File: config.mk
export PLATFORM = asap7
export DESIGN_NAME = alu_ctrl_pipe
export DESIGN_NICKNAME = d
export VERILOG_FILES = /design/src/rtl/alu_ctrl_pipe.sv
export SDC_FILE = /design/constraint.sdc
export NUM_CORES = 1
export LEC_CHECK = 0
export ABC_AREA = 1
export BUFFER_PORTS_ARGS = -buffer_cell BUFx2_ASAP7_75t_R
export CORE_MARGIN = 1.2
export CORE_UTILIZATION = 58
export CORNER = BC
export DETAILED_ROUTE_END_ITERATION = 6
export PLACE_DENSITY_LB_ADDON = 0.05
export SYNTH_ARGS = -nofsm -noshare
export SYNTH_HDL_FRONTEND = slang
export SYNTH_SLANG_ARGS = --single-unit
File: constraint.sdc
# times in ps, capacitances in fF
create_clock -name clk -period 462 [get_ports clk]
set_input_delay 92.4 -clock clk [delete_from_list [all_inputs] [get_ports clk]]
set_output_delay 92.4 -clock clk [all_outputs]
set_load 1 [all_outputs]
File: src/rtl/alu_ctrl_pipe.sv
// alu_ctrl_pipe: registered, valid/ready handshaked ALU-control decoder.
// Decodes a MIPS subset from instr[31:26]/[5:0] into an ALU code and operand
// flags. MULT/DIV hold the block for MD_LATENCY extra cycles before the
// decoded result is presented.
// Optional feature macro: ALUCTRL_ILLEGAL_TRAP_EN (sticky trap on illegal
// instructions, adds trap_clr/trap ports). Default build leaves it disabled.
module alu_ctrl_pipe #(
   parameter int CTRL_W     = 4,
   parameter int MD_LATENCY = 4
) (
   input  logic              clk,
   input  logic              rst_n,
   input  logic              in_valid,
   output logic              in_ready,
   input  logic [31:0]       instr,
   output logic              out_valid,
   input  logic              out_ready,
   output logic [CTRL_W-1:0] alu_ctr,
   output logic              use_imm,
   output logic              zero_ext,
   output logic              illegal,
   output logic              md_busy
`ifdef ALUCTRL_ILLEGAL_TRAP_EN
   ,
   input  logic              trap_clr,
   output logic              trap
`endif
);

   typedef enum logic [1:0] {
      ST_EMPTY = 2'd0,
      ST_FULL  = 2'd1,
      ST_MD    = 2'd2
   } state_t;

   typedef struct packed {
      logic [3:0] code;
      logic       use_imm;
      logic       zero_ext;
      logic       illegal;
      logic       is_md;
   } dec_t;

   // Pure opcode/function decode; the result is registered by the caller.
   function automatic dec_t decode(input logic [5:0] op, input logic [5:0] func);
      dec_t d;
      d.code     = 4'h0;
      d.use_imm  = 1'b0;
      d.zero_ext = 1'b0;
      d.illegal  = 1'b0;
      d.is_md    = 1'b0;
      case (op)
         6'b000000: begin
            case (func)
               6'b100000, 6'b100001: d.code = 4'h0;
               6'b100010, 6'b100011: d.code = 4'h1;
               6'b100100:            d.code = 4'h2;
               6'b100101:            d.code = 4'h3;
               6'b100110:            d.code = 4'h5;
               6'b100111:            d.code = 4'h6;
               6'b101010:            d.code = 4'h4;
               6'b000000:            d.code = 4'h7;
               6'b000010:            d.code = 4'h8;
               6'b000011:            d.code = 4'h9;
               6'b011000: begin
                  d.code  = 4'hB;
                  d.is_md = 1'b1;
               end
               6'b011010: begin
                  d.code  = 4'hC;
                  d.is_md = 1'b1;
               end
               default: begin
                  d.code    = 4'hE;
                  d.illegal = 1'b1;
               end
            endcase
         end
         6'b100011, 6'b101011, 6'b001000: begin
            d.code    = 4'h0;
            d.use_imm = 1'b1;
         end
         6'b000100, 6'b000101: d.code = 4'h1;
         6'b001100: begin
            d.code     = 4'h2;
            d.use_imm  = 1'b1;
            d.zero_ext = 1'b1;
         end
         6'b001101: begin
            d.code     = 4'h3;
            d.use_imm  = 1'b1;
            d.zero_ext = 1'b1;
         end
         6'b001110: begin
            d.code     = 4'h5;
            d.use_imm  = 1'b1;
            d.zero_ext = 1'b1;
         end
         6'b001010: begin
            d.code    = 4'h4;
            d.use_imm = 1'b1;
         end
         6'b001111: begin
            d.code    = 4'hA;
            d.use_imm = 1'b1;
         end
         default: begin
            d.code    = 4'hF;
            d.illegal = 1'b1;
         end
      endcase
      return d;
   endfunction

   state_t            state_q, state_d;
   logic [7:0]        cnt_q, cnt_d;
   logic [CTRL_W-1:0] alu_ctr_q, alu_ctr_d;
   logic              use_imm_q, use_imm_d;
   logic              zero_ext_q, zero_ext_d;
   logic              illegal_q, illegal_d;
   logic              trap_q, trap_d;
   logic              accept_s;
   dec_t              dec_s;

   // Register-field bits between opcode and function do not affect control.
   logic [19:0]       unused_instr_bits;
   assign unused_instr_bits = instr[25:6];

   assign dec_s = decode(instr[31:26], instr[5:0]);

   // Ready depends on state, consumer backpressure and the sticky trap.
   always_comb begin
      in_ready = 1'b0;
      case (state_q)
         ST_EMPTY: in_ready = ~trap_q;
         ST_FULL:  in_ready = out_ready & ~trap_q;
         ST_MD:    in_ready = 1'b0;
         default:  in_ready = 1'b0;
      endcase
   end

   assign accept_s = in_valid & in_ready;

   // Next-state, counter and decoded-field load logic.
   always_comb begin
      state_d    = state_q;
      cnt_d      = cnt_q;
      alu_ctr_d  = alu_ctr_q;
      use_imm_d  = use_imm_q;
      zero_ext_d = zero_ext_q;
      illegal_d  = illegal_q;
      if (accept_s) begin
         // A new instruction always replaces whatever was held.
         alu_ctr_d  = CTRL_W'(dec_s.code);
         use_imm_d  = dec_s.use_imm;
         zero_ext_d = dec_s.zero_ext;
         illegal_d  = dec_s.illegal;
         if (dec_s.is_md) begin
            state_d = ST_MD;
            cnt_d   = 8'(MD_LATENCY - 1);
         end else begin
            state_d = ST_FULL;
            cnt_d   = cnt_q;
         end
      end else begin
         case (state_q)
            ST_EMPTY: state_d = ST_EMPTY;
            ST_FULL: begin
               if (out_ready) begin
                  state_d = ST_EMPTY;
               end else begin
                  state_d = ST_FULL;
               end
            end
            ST_MD: begin
               if (cnt_q == 8'd0) begin
                  state_d = ST_FULL;
               end else begin
                  cnt_d = cnt_q - 8'd1;
               end
            end
            default: state_d = ST_EMPTY;
         endcase
      end
   end

`ifdef ALUCTRL_ILLEGAL_TRAP_EN
   // Sticky trap: set on accepting an illegal instr, cleared by trap_clr.
   always_comb begin
      trap_d = trap_q;
      if (accept_s && dec_s.illegal) begin
         trap_d = 1'b1;
      end else if (trap_clr) begin
         trap_d = 1'b0;
      end else begin
         trap_d = trap_q;
      end
   end
   assign trap = trap_q;
`else
   // Without the trap feature illegal instrs simply flow through.
   always_comb begin
      trap_d = 1'b0;
   end
`endif

   // State and output registers with asynchronous active-low reset.
   always_ff @(posedge clk or negedge rst_n) begin
      if (!rst_n) begin
         state_q    <= ST_EMPTY;
         cnt_q      <= 8'd0;
         alu_ctr_q  <= '0;
         use_imm_q  <= 1'b0;
         zero_ext_q <= 1'b0;
         illegal_q  <= 1'b0;
         trap_q     <= 1'b0;
      end else begin
         state_q    <= state_d;
         cnt_q      <= cnt_d;
         alu_ctr_q  <= alu_ctr_d;
         use_imm_q  <= use_imm_d;
         zero_ext_q <= zero_ext_d;
         illegal_q  <= illegal_d;
         trap_q     <= trap_d;
      end
   end

   assign out_valid = (state_q == ST_FULL);
   assign md_busy   = (state_q == ST_MD);
   assign alu_ctr   = alu_ctr_q;
   assign use_imm   = use_imm_q;
   assign zero_ext  = zero_ext_q;
   assign illegal   = illegal_q;

endmodule

==> results of run 1 <==
-- flip-flops by register name, summed over array words and instances, names as in the netlist --
register and cells:
zero_ext 1, state_q 2, use_imm 1, illegal 1, cnt_q 8, alu_ctr 4
-- layout make-up --
type,count,share of cell area
flip-flops and latches,17,0.2520
clock buffers,4,0.01767
multi-input cells,124,0.5245
tie cells,17,0.02908
repair buffers,25,0.07127
inverters,31,0.05530
well taps,44,0.05017
-- layout by cell type (no fill, tap or decap) --
cell type and instances:
NAND3x2 1, INVx3 1, AOI21x1 13, OAI21x1 14, OA21x2 3, INVx1 28
BUFx12 1, BUFx2 28, INVx2 2, NOR3x2 1, XNOR2x2 1, NAND3x1 4
NOR2x2 5, AND2x2 7, TIEHIx1 17, NOR3x1 1, XOR2x2 3, NAND2x1 27
AND2x4 1, OR3x1 1, OA211x2 1, AO21x1 7, DFFASRHQNx1 17, NAND2x2 5
NOR2x1 25, AND3x1 4
-- metal layers --
layer,share of wire,up-vias,track usage
M1,-,608,-
M2,0.33,770,0.1297
M3,0.54,59,0.1503
M4,0.072,15,0.01183
M5,0.048,0,0.02721
M6,0,0,0
M7,0,-,0
-- how the worst max path moves through the flow --
stage / from / endpoint / slack [ps] / cells past startpoint
5_1_grt: out_ready / in_ready / 230 / 3
3_3_place_gp: instr[31] / cnt_q[2] / 232 / 9
3_5_place_dp: instr[31] / cnt_q[2] / 230 / 9
6_report: out_ready / in_ready / 232 / 3
4_1_cts: out_ready / in_ready / 232 / 3
2_1_floorplan: instr[2] / illegal / 249 / 9
-- synth_stat cells (2+ instances only) --
| cell | instances | area (sq um) |
|---|---|---|
| INVx1 | 28 | 1.225 |
| NAND2x1 | 27 | 2.362 |
| NOR2x1 | 25 | 2.187 |
| DFFASRHQNx1 | 17 | 6.444 |
| OAI21x1 | 14 | 1.633 |
| AOI21x1 | 13 | 1.516 |
| AND2x2 | 7 | 0.6124 |
| AO21x1 | 7 | 0.6124 |
| NAND2x2 | 5 | 0.7290 |
| NOR2x2 | 5 | 0.7290 |
| AND3x1 | 4 | 0.3499 |
| NAND3x1 | 4 | 0.6415 |
| OA21x2 | 3 | 0.3062 |
| XOR2x2 | 3 | 0.4811 |
| BUFx6f | 2 | 0.2916 |
| INVx2 | 2 | 0.1166 |
-- power by group --
group | total, W | internal [W] | switching (W)
logic | 0.0000182 | 0.00000575 | 0.0000124
clock network | 0.0000415 | 0.0000234 | 0.0000181
registers | 0.0000382 | 0.0000382 | 0
-- cell families (layout without fill, tap and decap cells) --
kind of cell	count (synthesis)	count (layout)	synth area share
compound gates	38	38	0.1937
other cells	1	17	0.002024
buf+inv	33	60	0.07895
simple gates	82	82	0.3974
flops	17	17	0.2982
xor+xnor	4	4	0.02969
-- stage by stage --
step / utilization / setup WS, ps / hold WS [ps] / area, sq um / cells
3_5_place_dp: 0.6993 / 229.9 / 40.25 / 25.12 / 258
6_report: 0.7119 / 231.7 / 40.20 / 25.57 / 262
4_1_cts: 0.7119 / 231.5 / 40.39 / 25.57 / 262
2_1_floorplan: - / 249.2 / 38.20 / 22.31 / 191
5_1_grt: 0.7119 / 230.1 / 42.38 / 25.57 / 262
3_3_place_gp: 0.6993 / 232.4 / 39.61 / 25.12 / 258
==> impl_metrics.tcl, run 1 <==
set metrics [dict create \
    grt_max_degree 18 \
    cts-root-buf "BUFx2" \
    dr_wl_m4_microns 24 \
    r2r-start "cnt_q[0]" \
    synth-main-ff-cell "DFFASRHQNx1" \
    postRouteAntennaNets 0 \
    crit_arrival_ps 138 \
    r2r-end "cnt_q[3]" \
    grt_use_total 0.06617 \
    drive_gt1_frac 0.2752 \
    min_from "illegal" \
    total_power_w 0.00009793 \
    htreeDepth 1 \
    path_delay_family "buffers and inverters" \
    slew_headroom 0.8215 \
    postCtsHoldBufs 0 \
    cts_buffers 3 \
    dr_wl_m3_microns 180 \
    reg2regPathDepth 7 \
    cts_setup_buffers 0 \
    syn_avg_cell_area_sq_um 0.1235 \
    clkTransAtPathRegs_ps 22 \
    critPathSlowestCell "OA21x2" \
    start_util 0.6015 \
    ys_ff_latch 17 \
    hold_depth 1 \
    rsz0062_at_grt "no" \
    fmax_mhz 4342 \
    crit_chain "BUFx2 > OA21x2 > BUFx2" \
    maxCapViolations 0 \
    synth_warnings 1 \
    ys_seq_area_frac 0.2982 \
    status "finished, final reports clean" \
    wl_m2_microns 111 \
    synth_cell_types 25 \
    overflow 0 \
    syn_inst 175 \
    netlist_area_sq_um 21.61 \
    hold_path.class "register to register" \
    min_to "illegal" \
    synthToLayoutAreaGrowth_pct 18.35 \
    p_leak_nw 14.86 \
    wl_microns 332 \
    critPathMaxFanout 3 \
    dieHeight_microns 8.503 \
    async_flop_share 1.000 \
    cp.required_ps 370 \
    core_sq_um 35.93 \
    wl_per_cell_microns 1.267 \
    hold_violations 0 \
    max_stage_delay_ps 19 \
    cellPowerDensity_mw_per_mm2 3830 \
    cts.sinks 17 \
    fin_crit_ps 230.3 \
    critical_path_class "input pin to output pin" \
    seq_area_sq_um 6.444 \
    critPathMostFrequentCell "BUFx2" \
    cts_max_path_buffers 2 \
    worst_setup_path_end_kind "output pin" \
    cts-resized-gates 0 \
    vias 1452 \
    cp_num_buf_inv 2 \
    finalMaxSlewViolations 0 \
    r2r_slack_ps 263 \
    io_buffer_count 25 \
    cts_tree "done" \
    setup_violations 0 \
    fillCellCount 203 \
    io_pins 46 \
    dr.first_iter.drc_count 27 \
    setup-tns-final_ps 0 \
    rows 22 \
    post-route-drc-count 0 \
    grt_pass1_wl_microns 608 \
    die_w_microns 8.503 \
    diodes 0 \
    fin_nets 255 \
    irDropWorstVdd_uv 1078 \
    finalWeightedCongestion 0.5100 \
    critPathLaunchType "input pin" \
    firstDrtPassIters 2 \
    fin_skew_ps 2.452 \
    fin_crit_sh 0.4985 \
    multi_input_area_sq_um 13.41 \
    grt_pass1_vias 1514 \
    die-area_sq_um 72.30 \
    tightest_slew_ps 57.13 \
    viasPerCell 5.542 \
    clock_latency_ps 33 \
    hpwlAfterDp_microns 293.3 \
]
No activity file was read; power rests on OpenSTA's default activity.
==> run 2: changes to the inputs <==
Settings changed: CORE_UTILIZATION 58 to 48.
Clock period 462 ps to 196 ps, I/O delays scaled along.
==> impl_metrics.tcl, run 2 (synthesis results as in run 1) <==
set metrics [dict create \
    finalWeightedCongestion 0.5156 \
    comb_power_share 0.186 \
    overflow 0 \
    cellPowerDensity_mw_per_mm2 8908 \
    critPathMaxFanout 5 \
    clkTransAtPathRegs_ps 23 \
    slew_headroom 0.8203 \
    rows 24 \
    p_leak_nw 15.33 \
    drive_gt1_frac 0.2883 \
    start_util 0.5020 \
    reg2regPathDepth 7 \
    vias 1475 \
    firstDrtPassIters 2 \
    clock_latency_ps 33 \
    critical_path_class "register to register" \
    die_w_microns 9.109 \
    grt_max_degree 18 \
    cts_tree "done" \
    hold_violations 0 \
    busiest_layer "M3" \
    largest_register_ffs 8 \
    postRouteAntennaNets 0 \
    cts_buffers 3 \
    worst_setup_path_end_kind "register" \
    post-place-ws_ps 17.62 \
    cp.required_ps 216 \
    cts-root-buf "BUFx2" \
    grt_pass1_vias 1527 \
    r2r-end "cnt_q[6]" \
    cts_max_path_buffers 2 \
    finalMaxSlewViolations 0 \
    post-route-drc-count 0 \
    hpwlAfterDp_microns 301.2 \
    setup-tns-final_ps 0 \
    dpl_cell_area_sq_um 25.59 \
    intPower_w 0.0001587 \
    viasPerCell 5.463 \
    top_register "cnt_q" \
    diodes 0 \
    cts.sinks 17 \
    cts_setup_buffers 0 \
    fin_skew_ps 2.650 \
    fin_crit_sh 0.9218 \
    rsz0062_at_grt "no" \
    wl_per_cell_microns 1.256 \
    p_sw_w 0.00007322 \
    crit_arrival_ps 201 \
    seq_power_share 0.388 \
    final_area_sq_um 26.04 \
    final_cell_mix "28 x INVx1, 28 x BUFx2, 27 x NAND2x1, 25 x NOR2x1" \
    fmax_mhz 5535 \
    maxCapViolations 0 \
    htreeDepth 1 \
    postCtsHoldBufs 0 \
    setup_violations 0 \
    fin_nets 259 \
    p_sw_frac 0.3156 \
    setup_ws_ps 15.32 \
    fin_crit_ps 180.7 \
    use_m2 0.1006 \
    cts-resized-gates 0 \
    dr.first_iter.drc_count 15 \
    io_pins 46 \
    synthToLayoutAreaGrowth_pct 20.51 \
    tightest_slew_ps 57.50 \
    grt_pass1_wl_microns 600 \
    r2r-start "cnt_q[2]" \
    crit_start "cnt_q[2]" \
    grt_use_m4 0.01071 \
    hold_path.class "input pin to asynchronous set/reset pin" \
    irDropWorstVdd_uv 3262 \
    r2r_slack_ps 15 \
    power.share.clock 0.426 \
    status "finished, final reports clean" \
    dieHeight_microns 9.109 \
    core_sq_um 43.04 \
    io_buffer_count 25 \
    critPathLaunchType "register" \
    wl_microns 339 \
    grt_use_total 0.05679 \
    grt_use_m3 0.1351 \
    die-area_sq_um 82.97 \
]
## run 2: final cells by class
class	instances	area, sq um
Fill cell	263	17.00
Multi-Input combinational cell	124	13.41
Sequential cell	17	6.444
Timing Repair Buffer	29	2.172
Inverter	31	1.414
Tap cell	48	1.400
Tie cell	17	0.7436
Clock buffer	4	0.4520
## run 2: metal layers
metal | wire [microns] | part of all wire
M7 | 0 | 0
M6 | 0 | 0
M5 | 18 | 0.053
M4 | 14 | 0.041
M3 | 193 | 0.57
M2 | 113 | 0.33
## run 2: how the worst max path moves through the flow
stage                    end  slack [ps]  cells after the start
detailed placement  cnt_q[4]          18                      9
CTS                 cnt_q[6]          16                      7
floorplan           cnt_q[2]          13                      7
global placement    cnt_q[4]          19                      9
global route        cnt_q[6]           8                      7
finish              cnt_q[6]          15                      7
## run 2: power by group through the flow
stage / Clock [W] / Sequential (W) / Combinational [W]
2_1_floorplan: 0 / 0.0000931 / 0.0000291
3_3_place_gp: 0 / 0.0000931 / 0.0000425
3_5_place_dp: 0 / 0.0000931 / 0.0000431
4_1_cts: 0.000100 / 0.0000901 / 0.0000432
5_1_grt: 0.000104 / 0.0000901 / 0.0000458
6_report: 0.0000988 / 0.0000901 / 0.0000431
## run 2: critical path, cell delays in order (launching register included)
cell and delay, ps:
DFFASRHQNx1 56, INVx1 12, NOR2x1 14, NAND3x1 17, NOR3x1 20, AOI21x1 26
NAND2x1 13, OAI21x1 7
## run 2: per-stage QoR
| step | instances | hold slack (ps) | power (W) | util |
|---|---|---|---|---|
| floorplan | 191 | 22.30 | 0.0001221 | - |
| global placement | 266 | 40.57 | 0.0001355 | 0.5945 |
| detailed placement | 266 | 40.28 | 0.0001362 | 0.5945 |
| CTS | 270 | 9.279 | 0.0002334 | 0.6050 |
| global route | 270 | 8.163 | 0.0002401 | 0.6050 |
| finish | 270 | 9.111 | 0.0002320 | 0.6050 |
==> run 3: changes to the inputs <==
Settings changed: RECOVER_POWER set to 100.
Clock period 196 ps to 150 ps, I/O delays scaled along.
==> impl_metrics.tcl, run 3 (synthesis results as in run 1) <==
set metrics [dict create \
    status "complete, but fails checks" \
    violations "negative setup slack" \
    cellPowerDensity_mw_per_mm2 9138 \
    grt_pass1_vias 1745 \
    post-place-ws_ps -27.09 \
    die-area_sq_um 82.97 \
    cts.sinks 17 \
    grt_pass1_wl_microns 698 \
    maxCapViolations 0 \
    clkTransAtPathRegs_ps 21 \
    wl_microns 397 \
    core_sq_um 43.04 \
    cts_tree "done" \
    firstDrtPassIters 2 \
    dr_wl_m3_microns 240 \
    dr.first_iter.drc_count 8 \
    post-route-drc-count 0 \
    overflow 0 \
    finalNonFillerCells 318 \
    largest_register_ffs 8 \
    top_layer "M5" \
    postRouteAntennaNets 0 \
    die_w_microns 9.109 \
    critPathLaunchType "register" \
    r2r-start "cnt_q[0]" \
    dr_wl_m4_microns 15 \
    wl_per_cell_microns 1.248 \
    cts-root-buf "BUFx2" \
    fmax_mhz 5829 \
    start_util 0.5020 \
    grt_use_total 0.06679 \
    irDropWorstVdd_uv 2793 \
    cts_max_path_buffers 2 \
    viasPerCell 5.214 \
    r2r-end "cnt_q[3]" \
    multi_input_area_sq_um 13.59 \
    grt_max_degree 18 \
    dp_cells 307 \
    cts_buffers 3 \
    finalMaxSlewViolations 0 \
    setup_violations 19 \
    p_leak_nw 21.15 \
    cp.required_ps 169 \
    setup-tns-final_ps -213.7 \
    io_pins 46 \
    diodes 0 \
    finalWeightedCongestion 0.5201 \
    hold_path.class "input pin to asynchronous set/reset pin" \
    hold_violations 0 \
    rsz0062_at_grt "yes" \
    final_common_cell "BUFx3" \
    final_cell_mix "51 x BUFx3, 28 x INVx1, 27 x NAND2x1, 27 x BUFx2, 24 x NOR2x1" \
    fillCellCount 246 \
    critPathMaxFanout 5 \
    rows 24 \
    clock_latency_ps 32 \
    io_buffer_count 25 \
    critical_path_class "register to register" \
    fin_crit_sh 1.144 \
    tightest_slew_ps 58.03 \
    wl_m2_microns 121 \
    htreeDepth 1 \
    seq_area_sq_um 6.444 \
    synthToLayoutAreaGrowth_pct 40.96 \
    fin_nets 307 \
    slew_headroom 0.8187 \
    vias 1658 \
    crit_arrival_ps 191 \
    top_register "cnt_q" \
    fin_crit_ps 171.5 \
    dieHeight_microns 9.109 \
    reg2regPathDepth 7 \
    setup_ws_ps -21.54 \
    worst_setup_path_end_kind "register" \
    fin_skew_ps 2.082 \
    r2r_slack_ps -22 \
    drive_gt1_frac 0.4185 \
    hpwlAfterDp_microns 354.6 \
]
## run 3: cell types whose count changed in the layout (fill, tap and decap cells not counted)
cell | previous run | this run
NOR2x1 | 25 | 24
BUFx3 | 4 | 51
BUFx12 | 1 | 0
AND2x2 | 7 | 5
NOR2x2 | 5 | 6
AND2x4 | 1 | 3
BUFx6f | 0 | 3
BUFx2 | 28 | 27
## run 3: area by class of cell
| type | count | share of cell area |
|---|---|---|
| Timing Repair Buffer | 77 | 0.2159 |
| Clock buffer | 4 | 0.009574 |
| Sequential cell | 17 | 0.2116 |
| Inverter | 31 | 0.04643 |
| Tie cell | 17 | 0.02441 |
| Multi-Input combinational cell | 124 | 0.4461 |
| Tap cell | 48 | 0.04596 |
## run 3: what timing repair did
action,4_1_cts,5_1_grt
endpoints found under the setup margin,13,19
resized for setup,3,3
hold endpoints to repair,0,1
hold buffers,0,1
pin swaps,9,14
setup buffers,6,0
## run 3: per-layer routing
metal  GRT usage  vias to the layer above
M1             -                      712
M7             0                        -
M6             0                        0
M5       0.02553                        0
M3        0.1698                       55
M4       0.01173                       21
M2        0.1103                      870
## run 3: per-stage QoR
stage	util	power (W)	instance area (sq um)	hold slack, ps
after floorplan	-	0.0001600	22.37	13.10
after global placement	0.6806	0.0001924	29.29	37.05
after detailed placement	0.6806	0.0001936	29.29	37.51
after CTS	0.7039	0.0002799	30.30	1.120
after global routing	0.7077	0.0002898	30.46	11.30
final	0.7077	0.0002783	30.46	11.32
## run 3: worst max path at each step
| stage | cells after the start | endpoint | start | slack, ps |
|---|---|---|---|---|
| after floorplan | 7 | cnt_q[2] | cnt_q[0] | -32 |
| after global placement | 7 | cnt_q[6] | cnt_q[2] | -24 |
| after detailed placement | 7 | cnt_q[3] | cnt_q[2] | -27 |
| after CTS | 7 | cnt_q[3] | cnt_q[0] | -20 |
| after global routing | 7 | cnt_q[3] | cnt_q[0] | -29 |
| final | 7 | cnt_q[3] | cnt_q[0] | -22 |
## run 3: critical path, cell delays in order, from the launching register on
cell         delay (ps)
DFFASRHQNx1          47
NAND2x1              17
NOR2x1               14
NAND3x1              16
NOR3x1               16
AOI21x1              25
NAND2x1              13
OAI21x1               8
## run 3: report_power, final
part / switching, W / internal [W] / leakage [nW]
logic: 0.0000420 / 0.0000303 / 19.0
registers: 0 / 0.000118 / 1.95
clock network: 0.0000525 / 0.0000357 / 0.174
total: 0.0000945 / 0.000184 / 21.2
